$ cat src/rtl/madd_pkg.sv
// Shared definitions for the MADD scheduler: default widths and response/requester types.
package madd_pkg;

    localparam int MADD_W   = 32;
    localparam int MADD_LAT = 1;

    typedef logic req_id_t;

    typedef struct packed {
        req_id_t             id;
        logic [MADD_W-1:0]   z;
    } resp_entry_t;

endpackage

$ cat src/rtl/madd_resp_fifo.sv
// Synchronous response FIFO with occupancy count; head is read combinationally from storage.
module madd_resp_fifo #(
    parameter int WIDTH = 33,
    parameter int DEPTH = 4
) (
    input  logic                         clk,
    input  logic                         rst,
    input  logic                         push,
    input  logic [WIDTH-1:0]             push_data,
    input  logic                         pop,
    output logic [WIDTH-1:0]             head,
    output logic [$clog2(DEPTH+1)-1:0]   count
);

    localparam int AW = $clog2(DEPTH);
    localparam int CW = $clog2(DEPTH + 1);

    logic [WIDTH-1:0] mem [DEPTH];
    logic [AW-1:0]    wr_ptr;
    logic [AW-1:0]    rd_ptr;
    logic             do_push;
    logic             do_pop;

    // A push into a full FIFO is accepted only when the head leaves in the same cycle.
    assign do_pop  = pop && (count != '0);
    assign do_push = push && ((count != CW'(DEPTH)) || do_pop);
    assign head    = mem[rd_ptr];

    always_ff @(posedge clk) begin
        if (rst) begin
            wr_ptr <= '0;
            rd_ptr <= '0;
            count  <= '0;
        end else begin
            if (do_push) begin
                mem[wr_ptr] <= push_data;
                wr_ptr      <= wr_ptr + AW'(1);
            end
            if (do_pop) begin
                rd_ptr <= rd_ptr + AW'(1);
            end
            count <= count + CW'(do_push) - CW'(do_pop);
        end
    end

endmodule

$ cat src/rtl/madd_sched.sv
// Round-robin scheduler sharing one MADD unit between two requesters, with
// credit-protected tagged responses and per-requester accumulate mode.
module madd_sched
    import madd_pkg::*;
#(
    parameter int W     = MADD_W,
    parameter int LAT   = MADD_LAT,
    parameter int DEPTH = 4
) (
    input  logic         CLK,
    input  logic         RST,
    input  logic         req0_valid,
    output logic         req0_ready,
    input  logic [W-1:0] req0_a,
    input  logic [W-1:0] req0_b,
    input  logic [W-1:0] req0_c,
    input  logic         req0_acc,
    input  logic         req1_valid,
    output logic         req1_ready,
    input  logic [W-1:0] req1_a,
    input  logic [W-1:0] req1_b,
    input  logic [W-1:0] req1_c,
    input  logic         req1_acc,
    output logic         resp_valid,
    input  logic         resp_ready,
    output logic [W-1:0] resp_z,
    output logic         resp_id,
    output logic [W-1:0] madd_a,
    output logic [W-1:0] madd_b,
    output logic [W-1:0] madd_c,
    output logic         madd_enab,
    output logic         madd_enc,
    input  logic [W-1:0] madd_z
);

    localparam int CW = $clog2(DEPTH + 1);

    logic [CW-1:0]  fifo_count;
    logic [CW-1:0]  inflight_total;
    logic [LAT-1:0] pipe_valid;
    logic [LAT-1:0] pipe_id;
    logic           prio;
    logic [W-1:0]   acc0;
    logic [W-1:0]   acc1;
    logic [W-1:0]   hold_a;
    logic [W-1:0]   hold_b;
    logic [W-1:0]   hold_c;

    logic           credit_ok;
    logic           inflight0;
    logic           inflight1;
    logic           elig0;
    logic           elig1;
    logic           grant0;
    logic           grant1;
    logic           issue;
    req_id_t        gid;
    logic           push;
    req_id_t        push_id;
    logic           pop;
    logic [W-1:0]   sel_a;
    logic [W-1:0]   sel_b;
    logic [W-1:0]   sel_c;
    logic [W:0]     fifo_head;

    // Every issued op owns a FIFO slot from issue until it is popped, so a push can never be refused.
    assign credit_ok = ({1'b0, fifo_count} + {1'b0, inflight_total}) < (CW+1)'(DEPTH);
    assign inflight0 = |(pipe_valid & ~pipe_id);
    assign inflight1 = |(pipe_valid & pipe_id);

    assign elig0 = !RST && req0_valid && credit_ok && !(req0_acc && inflight0);
    assign elig1 = !RST && req1_valid && credit_ok && !(req1_acc && inflight1);

    // prio names the requester that wins a tie; it moves to the other side after each grant.
    assign grant0 = elig0 && (!elig1 || !prio);
    assign grant1 = elig1 && (!elig0 || prio);
    assign issue  = grant0 || grant1;
    assign gid    = grant1;

    assign req0_ready = grant0;
    assign req1_ready = grant1;

    assign sel_a = grant1 ? req1_a : req0_a;
    assign sel_b = grant1 ? req1_b : req0_b;
    assign sel_c = grant1 ? (req1_acc ? acc1 : req1_c) : (req0_acc ? acc0 : req0_c);

    assign madd_a    = issue ? sel_a : hold_a;
    assign madd_b    = issue ? sel_b : hold_b;
    assign madd_c    = issue ? sel_c : hold_c;
    assign madd_enab = issue;
    assign madd_enc  = issue;

    // The oldest pipe stage marks the cycle in which madd_z belongs to that op.
    assign push    = pipe_valid[LAT-1];
    assign push_id = pipe_id[LAT-1];

    assign resp_valid = (fifo_count != '0);
    assign pop        = resp_valid && resp_ready;
    assign resp_id    = fifo_head[W];
    assign resp_z     = fifo_head[W-1:0];

    always_ff @(posedge CLK) begin
        if (RST) begin
            pipe_valid     <= '0;
            pipe_id        <= '0;
            prio           <= 1'b0;
            acc0           <= '0;
            acc1           <= '0;
            hold_a         <= '0;
            hold_b         <= '0;
            hold_c         <= '0;
            inflight_total <= '0;
        end else begin
            pipe_valid[0] <= issue;
            pipe_id[0]    <= gid;
            for (int s = 1; s < LAT; s++) begin
                pipe_valid[s] <= pipe_valid[s-1];
                pipe_id[s]    <= pipe_id[s-1];
            end
            if (issue) begin
                prio   <= ~gid;
                hold_a <= sel_a;
                hold_b <= sel_b;
                hold_c <= sel_c;
            end
            if (push && (push_id == 1'b0)) begin
                acc0 <= madd_z;
            end
            if (push && (push_id == 1'b1)) begin
                acc1 <= madd_z;
            end
            case ({issue, push})
                2'b10:   inflight_total <= inflight_total + CW'(1);
                2'b01:   inflight_total <= inflight_total - CW'(1);
                default: inflight_total <= inflight_total;
            endcase
        end
    end

    madd_resp_fifo #(
        .WIDTH (W + 1),
        .DEPTH (DEPTH)
    ) u_fifo (
        .clk       (CLK),
        .rst       (RST),
        .push      (push),
        .push_data ({push_id, madd_z}),
        .pop       (pop),
        .head      (fifo_head),
        .count     (fifo_count)
    );

endmodule
$ cat config.mk
export PLATFORM = ihp-sg13g2
export DESIGN_NAME = madd_sched
export DESIGN_NICKNAME = d
export VERILOG_FILES = /design/src/rtl/madd_pkg.sv /design/src/rtl/madd_resp_fifo.sv /design/src/rtl/madd_sched.sv
export SDC_FILE = /design/constraint.sdc
export NUM_CORES = 1
export LEC_CHECK = 0
export ABC_AREA = 0
export BUFFER_PORTS_ARGS = -buffer_cell sg13g2_buf_4
export CAP_MARGIN = 40
export CORE_MARGIN = 20
export CORE_UTILIZATION = 55
export CTS_CLUSTER_DIAMETER = 40
export DETAILED_ROUTE_END_ITERATION = 8
export PLACE_DENSITY_LB_ADDON = 0.1
export SLEW_MARGIN = 20
export SYNTH_ARGS = -nofsm -noshare
export SYNTH_HDL_FRONTEND = slang
export SYNTH_SLANG_ARGS = --single-unit
$ cat constraint.sdc
create_clock -name CLK -period 1.62 [get_ports CLK]
set_clock_uncertainty 0.2 [all_clocks]
set_input_delay 0 -clock CLK [delete_from_list [all_inputs] [get_ports CLK]]
set_output_delay 0 -clock CLK [all_outputs]
set_load 0.03 [all_outputs]
==> results of run 1 <==
==> repair_timing <==
item,4_1_cts
endpoints found under the hold margin,294
setup endpoints to repair,185
cloned,0
hold buffers,275
resized for setup,135
pin swaps,127
setup buffers,157
==> synth_stat cells <==
| cell | count |
|---|---|
| sg13g2_dfrbpq_1 | 307 |
| sg13g2_nand2_1 | 278 |
| sg13g2_mux2_1 | 153 |
| sg13g2_a21oi_1 | 140 |
| sg13g2_buf_1 | 87 |
| sg13g2_a22oi_1 | 77 |
| sg13g2_o21ai_1 | 72 |
| sg13g2_nand2b_1 | 52 |
| sg13g2_a221oi_1 | 46 |
| sg13g2_buf_2 | 45 |
| sg13g2_nor2_1 | 38 |
| sg13g2_mux4_1 | 33 |
| sg13g2_buf_4 | 12 |
| sg13g2_buf_8 | 8 |
| sg13g2_inv_1 | 7 |
| sg13g2_nor3_1 | 6 |
| sg13g2_nor2b_1 | 5 |
| sg13g2_xnor2_1 | 5 |
| sg13g2_nand3_1 | 3 |
| sg13g2_nor4_1 | 3 |
| sg13g2_and2_1 | 2 |
| sg13g2_nand3b_1 | 2 |
| sg13g2_or2_1 | 2 |
| sg13g2_xor2_1 | 2 |
| sg13g2_a21o_1 | 1 |
| sg13g2_and3_1 | 1 |
| sg13g2_and3_2 | 1 |
| sg13g2_inv_2 | 1 |
| sg13g2_nor3_2 | 1 |
| sg13g2_or4_1 | 1 |
| sg13g2_tiehi | 1 |
==> per-stage QoR <==
stage          instance area, um^2  hold WS (ns)  setup WS (ns)  TNS, ns
4_1_cts                      46100       -0.0772         -0.320   -24.52
2_1_floorplan                29300       -0.0814          0.147        0
3_3_place_gp                 35100       -0.0129        0.00292        0
3_5_place_dp                 35100     -0.000503        -0.0538   -0.850
==> cell families after synthesis <==
family	count (synthesis)
AOI/OAI and AO/OA	336
xor gates and xnor gates	7
buffers and inverters	160
DFF	307
muxes	186
other	1
and+or+nand+nor	395
==> impl_summary.md, run 1 <==
Global routing
Entering global routing, the biggest net connects 17 pins.

Logic synthesis
The distinct cell type count of the synthesized netlist is 31. The cell count after synthesis came out at 1392. The compound-gate portion of the synthesized area is 0.127.

sg13g2_dfrbpq_1 takes more of the synthesized area than any other cell. Synthesis inferred 307 register bits. The fraction of synthesized area in multiplexers is 0.149. The dominant combinational cell family by area after synthesis is multiplexers. The xor and xnor fraction of the mapped netlist area is 0.00375. Of the total synthesized cell area, the portion taken by AND, OR, NAND and NOR gates is 0.112.

The share of the synthesized area in the top cell type is 0.555. For this run, the register share of the synthesized area comes to 0.555. A synthesized cell averages 19.5 um^2. Sorting the synthesized cells by area gives the leading types as sg13g2_dfrbpq_1 (55%), sg13g2_mux2_1 (10%), sg13g2_nand2_1 (7.4%), sg13g2_a21oi_1 (4.7%), sg13g2_mux4_1 (4.6%). For this run, the number of Yosys warnings is 1. The cell area after synthesis is 27100 um^2.

Outcome
The tool reported: "[ERROR DPL-0038] Utilization greater than 100%, impossible to legalize". The run stopped with a tool error. The last flow stage reached is 5_1_grt.

Die
The number of placement rows is 58. For this configuration, the core starts out at a cell density of 0.558. The overall die width is 262 um. 365 I/O pins were placed. The vertical die dimension is 262 um.

Clock tree
The tree built by TritonCTS fans out to 307 sinks. The number of buffers between clock root and the deepest sink is 3. The total clock buffers created by CTS is 76.

The tree is rooted in a sg13g2_buf_8. The H-tree generated during clock tree synthesis spans 4 levels.

Timing
In the global-route stage, repair_timing last flagged the worst endpoint as madd_c[8]. After the last repair the worst path ends at an output port.

Placement
The number of buffers inserted by port buffering is 364. The wire-length estimate of the detail-placed layout is 51200 um. Once placement completed, the tool counted placed cells totaling 2105.

The last weighted congestion value of the routability-driven placer is 0.592.
==> run 2, diff against run 1 <==
CORE_UTILIZATION = 40   (was 55)
CTS_CLUSTER_DIAMETER = default   (was 40)
PLACE_DENSITY_LB_ADDON = 0.15   (was 0.1)
==> impl_summary.md, run 2 <==
Clock tree
The total clock buffers created by CTS is 48 (was 76). The later pin in the worst-skew pair is clocked with a latency of 0.31 ns. The clock input transition at the sequential cells of the worst setup and hold paths is 0.03 ns. The clock tree from TritonCTS is built. The number of levels the H-tree was split into is 3 (was 4). The root cell of the clock tree is sg13g2_buf_8 (unchanged). The sink count of the clock tree is 307 (unchanged). The number of buffers between clock root and the deepest sink was 3 (unchanged).

Timing
Setup violations remaining at the end of the flow were counted as 155. The final cycle utilization of the critical path is 1.19. The slew of the pin with the lowest slew margin is 0.299 ns. The number of slew-limit violations in the final report is 0. Subtracting the final worst setup slack from the clock period gives 1.93 ns. Setup repair after global routing could not meet its margin everywhere. The relative slew slack is 0.881. The max-fanout violation count is 0. The maximum clock frequency is 0.518 GHz. The post-route worst setup slack is -0.312 ns.

The number of hold violations in the final report was 1. Hold timing on the final database bottoms out at a slack of -0.00353 ns.

Power and ir drop
The analysis attributes to net switching a power of 0.00671 W. The worst-case IR drop observed on VDD is 18.3 mV. In this run the power density over the cells is 629 nW/um^2. The proportion of power drawn by the clock network is 0.223. The proportion of power drawn by combinational gates is 0.303.

The internal portion of the total power is 0.0215 W. The net switching share of the total power is 0.237. In this run the static leakage power is 1880 nW.

The share of total power dissipated in sequential elements is 0.474.

Die
The vertical die dimension came to 300 um (was 262 um). The total area inside the core boundary comes to 66900 um^2. The number of placement rows is 68 (was 58). The I/O pin count is 365 (unchanged). The area of the die is 90200 um^2.

The overall die width was 300 um (was 262 um). The effective utilization at floorplan is 0.405 (was 0.558). The tap cell count is 0.

Placement
The number of buffers inserted by port buffering is 364 (unchanged). The cell count after placement was 2097 (was 2105). The last weighted congestion value of the routability-driven placer is 0.582 (was 0.592).

The placed wire-length estimate after detailed placement is 53700 um (was 51200 um). The area after detailed placement came to 35000 um^2 (was 35100 um^2).

Routing
In the routed layout, each cell is associated on average with a via count of 5.72. In this run the remaining antenna-violating nets after routing total 0. The final routed wire length divided by cell count is 32.9 um. The detailed router placed 14471 vias in this run. In this run, the number of DRC markers left after iteration 0 of detailed routing was 928. After detailed routing, the number of remaining DRC violations is 0. The first-pass iteration count of the detailed router is 5. The final layout contains routed wiring with a total length of 83100 um.

Logic synthesis
The average footprint of a synthesized cell is 19.5 um^2 (unchanged). The sequential cell area fraction in the yosys report is 0.555 (unchanged). The most instantiated flip-flop cell in the synthesis netlist is sg13g2_dfrbpq_1 (unchanged). The most frequent cell after synthesis is sg13g2_dfrbpq_1 (unchanged). The number of cells produced by synthesis is 1392 (unchanged).

Post-synth top cells: sg13g2_dfrbpq_1 (307), sg13g2_nand2_1 (278), sg13g2_mux2_1 (153) (unchanged). The yosys synthesis warning count is 1 (unchanged). Top area cells in the synthesized netlist: sg13g2_dfrbpq_1 (55%), sg13g2_mux2_1 (10%), sg13g2_nand2_1 (7.4%), sg13g2_a21oi_1 (4.7%), sg13g2_mux4_1 (4.6%) (unchanged). The top cell type by total area after synthesis is sg13g2_dfrbpq_1 (unchanged). The distinct cell type count of the synthesized netlist came to 31 (unchanged).

The cell area after synthesis is 27100 um^2 (unchanged). The post-synthesis sequential element count came to 307 (unchanged). The share of the synthesized area in the top cell type was 0.555 (unchanged).

Worst setup path
For the worst setup path, the data required time is 1.60 ns. The end point of the critical path is hold_b[19]$_SDFF_PP0_. The endpoint kind of the worst setup timing path is a flop.

The critical path launch point is pipe_id$_SDFF_PP0_. Measured in cells, the most critical reg-to-reg path has a length of 13. Setup slack on the worst reg-to-reg path comes out at -0.31 ns. In this run the worst path has a maximum fanout of 5.

The data arrival time of the worst path is 1.92 ns. The critical path startpoint category is a flop. The end of the worst register-to-register path is hold_b[19]$_SDFF_PP0_. The critical path class is reg -> reg. In this run the critical register-to-register path is launched from pipe_id$_SDFF_PP0_.

Global routing
Entering global routing, the biggest net connects 9 pins. The number of antenna violations at the first check in global routing is 0. The via count of the first global-routing pass was 15003. The aggregate global-route resource usage is 0.114.

The first-pass GRT wire length is 118000 um. Global routing finished with a remaining overflow of 0.

Layout
The flip-flop count of the largest register after layout is 132. The library cell used most frequently in the layout, excluding fill and tap cells, is sg13g2_buf_4. The final design area excluding fillers is 44900 um^2.

The finished layout holds 2528 standard cells, fillers aside. In the final layout, the share of cells above drive strength 1 is 0.296. The number of nets at the end of the flow is 2759.

In the layout the commonest cells are sg13g2_buf_4 (312), sg13g2_tiehi (307), sg13g2_dfrbpq_1 (301). From synthesis to final layout, the design area changed by 65.7%. The register with the most flip-flops is u_fifo.mem. 0 antenna diodes ended up in the layout.

Outcome
Run status: complete, but fails checks (was aborted with a tool error). The checks that failed: negative hold slack, negative setup slack.

Run
The number of violations of the max-capacitance limit is 0.

Hold path
The path class of the tightest hold or removal check is in -> reg.
## run 2: cell counts after synthesis
No cell type changed its count.
## run 2: metal layers
layer   part of all wire  wire, um  track usage
Metal5           0.00066        55            0
Metal4             0.056      4640       0.0105
Metal3              0.43     35900        0.178
Metal2              0.51     42500        0.279
## run 2: layout make-up
cell class              instances  area, um^2
clock buffers                  50        2070
fillers                      2846       21900
inverters                       8        56.2
multi-input cells             924       11300
flip-flops and latches        307       15100
tie cells                     307        2230
repair buffers                932       14200
## run 2: worst min path at each step
stage / cells after the start / from / endpoint
after global placement: 2 / RST / hold_a[13]$_SDFF_PP0_
final: 4 / RST / acc1[10]$_SDFFE_PP0P_
after floorplan: 2 / req0_a[18] / hold_a[18]$_SDFF_PP0_
after detailed placement: 2 / RST / hold_a[14]$_SDFF_PP0_
after CTS: 7 / req1_a[1] / hold_a[1]$_SDFF_PP0_
after global routing: 4 / RST / acc1[10]$_SDFFE_PP0P_
## run 2: power by group through the flow
stage               clock network, W  logic [W]  registers [W]
floorplan                          0    0.00392         0.0132
global placement                   0    0.00638         0.0134
detailed placement                 0    0.00643         0.0135
CTS                          0.00638    0.00792         0.0134
global route                 0.00663    0.00905         0.0135
finish                       0.00631    0.00855         0.0134
## run 2: worst max-delay path, stage by stage, from the launching register on
cell,delay (ns)
sg13g2_dfrbpq_2,0.19
sg13g2_nand3b_1,0.18
sg13g2_and3_2,0.17
sg13g2_nor3_2,0.16
sg13g2_buf_2,0.13
sg13g2_buf_8,0.10
sg13g2_buf_1,0.10
sg13g2_buf_8,0.08
sg13g2_a22oi_1,0.11
sg13g2_buf_1,0.10
sg13g2_buf_1,0.07
sg13g2_buf_1,0.06
sg13g2_buf_1,0.08
sg13g2_a21oi_2,0.07
## run 2: repair_timing
item	4_1_cts	5_1_grt
hold endpoints to repair	295	2
pin swaps	142	104
endpoints found under the setup margin	146	235
setup buffers	156	106
gates resized for setup	234	206
hold buffers	236	3
## run 2: cell families after synthesis
family,count (synthesis),synth area share
and+or+nand+nor,395,0.112
AOI/OAI and AO/OA,336,0.127
xor gates and xnor gates,7,0.00375
muxes,186,0.149
DFF,307,0.555
other,1,0.000268
buffers and inverters,160,0.0534
## run 2: metrics by stage
stage | util | hold slack (ns) | worst slack, ns | setup TNS [ns] | total power, W
after detailed placement | 0.523 | -0.0294 | -0.0976 | -1.36 | 0.0199
after global routing | 0.672 | 0.0208 | -0.371 | -37.24 | 0.0292
after CTS | 0.655 | 0.000153 | -0.174 | -13.63 | 0.0277
after global placement | 0.523 | -0.0361 | 0.00819 | 0 | 0.0198
after floorplan | - | -0.0814 | 0.147 | 0 | 0.0171
final | 0.672 | -0.00353 | -0.312 | -23.03 | 0.0282
(Power assumes the default switching activity.)
==> run 3, diff against run 2 <==
==> constraint.sdc (replaced) <==
create_clock -name CLK -period 1.62 [get_ports CLK]
set_clock_uncertainty 0.2 [all_clocks]
set_input_delay 0.324 -clock CLK [delete_from_list [all_inputs] [get_ports CLK]]
set_output_delay 0.324 -clock CLK [all_outputs]
set_load 0.03 [all_outputs]
==> impl_summary.md, run 3 (same netlist as run 2, synthesis figures left out) <==
Outcome
Run status: complete, but fails checks (unchanged). Violated checks: negative setup slack (was negative hold slack, negative setup slack).

Layout
The count of filler cells inserted in the layout is 3082 (was 2846). The flip-flop count of the largest register after layout is 132 (unchanged). The commonest non-fill, non-tap cell in the layout is sg13g2_buf_1 (was sg13g2_buf_4).

The number of antenna cells inserted was 0 (unchanged). The number of nets at the end of the flow is 2785 (was 2759). The share of post-route cells with drive strength above 1 is 0.283 (was 0.296).

The register with the most flip-flops was u_fifo.mem (unchanged). Leading cell types in the layout, fill and taps excluded: sg13g2_buf_1 (386), sg13g2_tiehi (307), sg13g2_dfrbpq_1 (302), sg13g2_buf_4 (302), sg13g2_nand2_1 (188) (was sg13g2_buf_4 (312), sg13g2_tiehi (307), sg13g2_dfrbpq_1 (301)). The share of the core filled with cells in the final layout came to 0.656 (was 0.672). The layout overhead on the synthesized area is 61.8% (was 65.7%).

Timing
The relative slew slack is 0.874 (was 0.881). The final cycle utilization of the critical path is 1.38 (was 1.19). The number of slew-limit violations in the final report is 0 (unchanged). The final hold slack is 0.0182 ns (was -0.00353 ns). The final critical-path required period was 2.24 ns (was 1.93 ns). The post-route worst setup slack came to -0.618 ns (was -0.312 ns). The setup total negative slack is -55.83 ns (was -23.03 ns). The maximum clock frequency is 0.447 GHz (was 0.518 GHz). The number of hold violations in the final report is 0 (was 1). Setup repair after global routing missed its margin: true (unchanged). The max-fanout violation count is 0 (unchanged).

The final setup violation count was 138 (was 155). The slew of the pin with the lowest slew margin came to 0.315 ns (was 0.299 ns).

Worst setup path
Critical-path cell list: a22oi_1, o21ai_1, buf_2, nor3_2, buf_8, buf_16, buf_16, buf_16, a221oi_1, buf_4 (was nand3b_1, and3_2, nor3_2, buf_2, buf_8, buf_1, buf_8, a22oi_1, buf_1, buf_1, buf_1, buf_1, a21oi_2). The standard cell with the maximum stage delay on the critical path is sg13g2_a221oi_1 (was sg13g2_dfrbpq_2). The reg-to-reg setup timing slack is -0.58 ns (was -0.31 ns). The data required time at the worst endpoint came to 1.10 ns (was 1.60 ns). The critical path class is reg -> out (was reg -> reg). The endpoint kind of the worst setup timing path was an output port (was flop).

The cell with the most instances on the worst path was sg13g2_buf_16 (was sg13g2_buf_1). The critical path startpoint category is a flop (unchanged). The data arrival time of the worst path came to 1.71 ns (was 1.92 ns). The number of cells on the worst reg-to-reg path came to 19 (was 13). The maximum single-stage delay on the critical path is 0.26 ns (was 0.19 ns).

The highest net fanout along the worst path came to 6 (was 5).

Routing
The per-cell via count in the routed design is 5.42 (was 5.72). The DRC violation count after routing was 0 (unchanged). The violation count after the first detailed-route iteration was 731 (was 928).

The remaining antenna violation count is 0 (unchanged). The final routed wire length divided by cell count is 28.8 um (was 32.9 um). The total via count in the routed design is 13830 (was 14471).

The first-pass iteration count of the detailed router came to 5 (unchanged). The total wire length after detailed routing was 73500 um (was 83100 um).

Global routing
The via count of the first global-routing pass is 14363 (was 15003). The leftover overflow at the end of global routing was 0 (unchanged). The number of antenna violations at the first check in global routing is 0 (unchanged).

The first-pass GRT wire length is 107000 um (was 118000 um). The aggregate global-route resource usage came to 0.103 (was 0.114). The largest net degree at the start of global routing was 9 (unchanged).

Power and ir drop
The cell leakage power is 1890 nW (was 1880 nW). The power density of the placed cells was 645 nW/um^2 (was 629 nW/um^2). The maximum vdd ir drop was 13.3 mV (was 18.3 mV).

Die
The I/O pin count is 365 (unchanged). The core area is 66900 um^2 (unchanged). The tap cell count is 0 (unchanged).

The number of placement rows is 68 (unchanged). The overall die width was 300 um (unchanged). The area of the die is 90200 um^2 (unchanged).

The effective utilization at floorplan is 0.405 (unchanged). The vertical die dimension is 300 um (unchanged).

Placement
The number of buffers inserted by port buffering is 364 (unchanged). The placed wire-length estimate after detailed placement is 56000 um (was 53700 um). The last weighted congestion value of the routability-driven placer is 0.541 (was 0.582).

Clock tree
The root cell of the clock tree is sg13g2_buf_8 (unchanged). The number of levels the H-tree was split into was 3 (unchanged). The clock tree from TritonCTS is built (unchanged). The total clock buffers created by CTS came to 48 (unchanged).

The clock latency on the worst-skew pair is 0.31 ns (about the same). The number of buffers between clock root and the deepest sink was 3 (unchanged). The sink count of the clock tree is 307 (unchanged). The clock input transition at the sequential cells of the worst setup and hold paths came to 0.03 ns (about the same).

Run
The number of violations of the max-capacitance limit is 0 (unchanged).

Hold path
The number of instances on the worst hold path was 3 (was 4). The worst hold-check path type was in -> reg (unchanged).
==> run 3: cell types whose count changed in the layout (fill, tap and decap cells not counted), moves of 2 or more <==
cell / change
sg13g2_buf_8: +29
sg13g2_buf_2: -22
sg13g2_nor2b_2: +2
sg13g2_buf_1: +227
sg13g2_a21oi_1: +44
sg13g2_nor2_1: -3
sg13g2_buf_4: -10
sg13g2_nor2b_1: -2
sg13g2_nand2_2: +6
sg13g2_dlygate4sd3_1: -209
sg13g2_nand2_1: -6
sg13g2_buf_16: +12
sg13g2_nor2_2: +3
sg13g2_a21oi_2: -44
==> run 3: layer usage <==
layer / wire length (um) / up-vias / global-route usage / part of all wire
Metal3: 31600 / 315 / 0.161 / 0.43
Metal2: 39400 / 6305 / 0.259 / 0.54
Metal4: 2440 / 2 / 0.00243 / 0.033
Metal5: 14 / - / 0 / 0.00019
Metal1: - / 7208 / - / -
==> run 3: power by group <==
group,switching (W),internal (W)
Sequential,0.000588,0.0128
Combinational,0.00380,0.00484
Clock,0.00221,0.00407
Total,0.00660,0.0217
==> run 3: metrics by stage <==
| step | area (um^2) | setup slack (ns) | instances | power (W) |
|---|---|---|---|---|
| 3_3_place_gp | 37500 | -0.341 | 2306 | 0.0204 |
| 4_1_cts | 43200 | -0.569 | 2529 | 0.0281 |
| 3_5_place_dp | 37500 | -0.378 | 2306 | 0.0205 |
| 2_1_floorplan | 29800 | -0.118 | 1698 | 0.0173 |
| 6_report | 43900 | -0.618 | 2554 | 0.0283 |
| 5_1_grt | 43900 | -0.729 | 2554 | 0.0293 |
==> run 3: path summary, 6_finish.rpt <==
path | start | endpoint
worst min-delay path | madd_z[7] | acc0[7]$_SDFFE_PP0P_
worst max register to register | inflight_total[1]$_SDFFE_PP0P_ | hold_b[15]$_SDFF_PP0_
worst max-delay path | inflight_total[1]$_SDFFE_PP0P_ | madd_c[6]
worst min register to register | acc0[14]$_SDFFE_PP0P_ | acc0[14]$_SDFFE_PP0P_
==> run 3: cell type report <==
class / instances / area, um^2 / area share
inverter: 8 / 72.6 / 0.00165
sequential: 307 / 15000 / 0.343
clock buffer: 50 / 2070 / 0.0472
timing repair buffer: 958 / 13300 / 0.304
multi-input combinational: 924 / 11100 / 0.253
tie: 307 / 2230 / 0.0508
==> run 3: timing repair <==
item                       CTS  global route
pin swaps                  107            76
hold buffers                26             3
setup endpoints to repair  278           340
setup buffers              175            43
resized for setup          215            62
hold endpoints to repair    67             4
==> run 3: critical path: cells and delay by family, from the launching register on <==
family | cells | cell delay [ns]
AOI/OAI and AO/OA | 3 | 0.52
DFF | 1 | 0.19
and+or+nand+nor | 1 | 0.04
buffers and inverters | 6 | 0.66
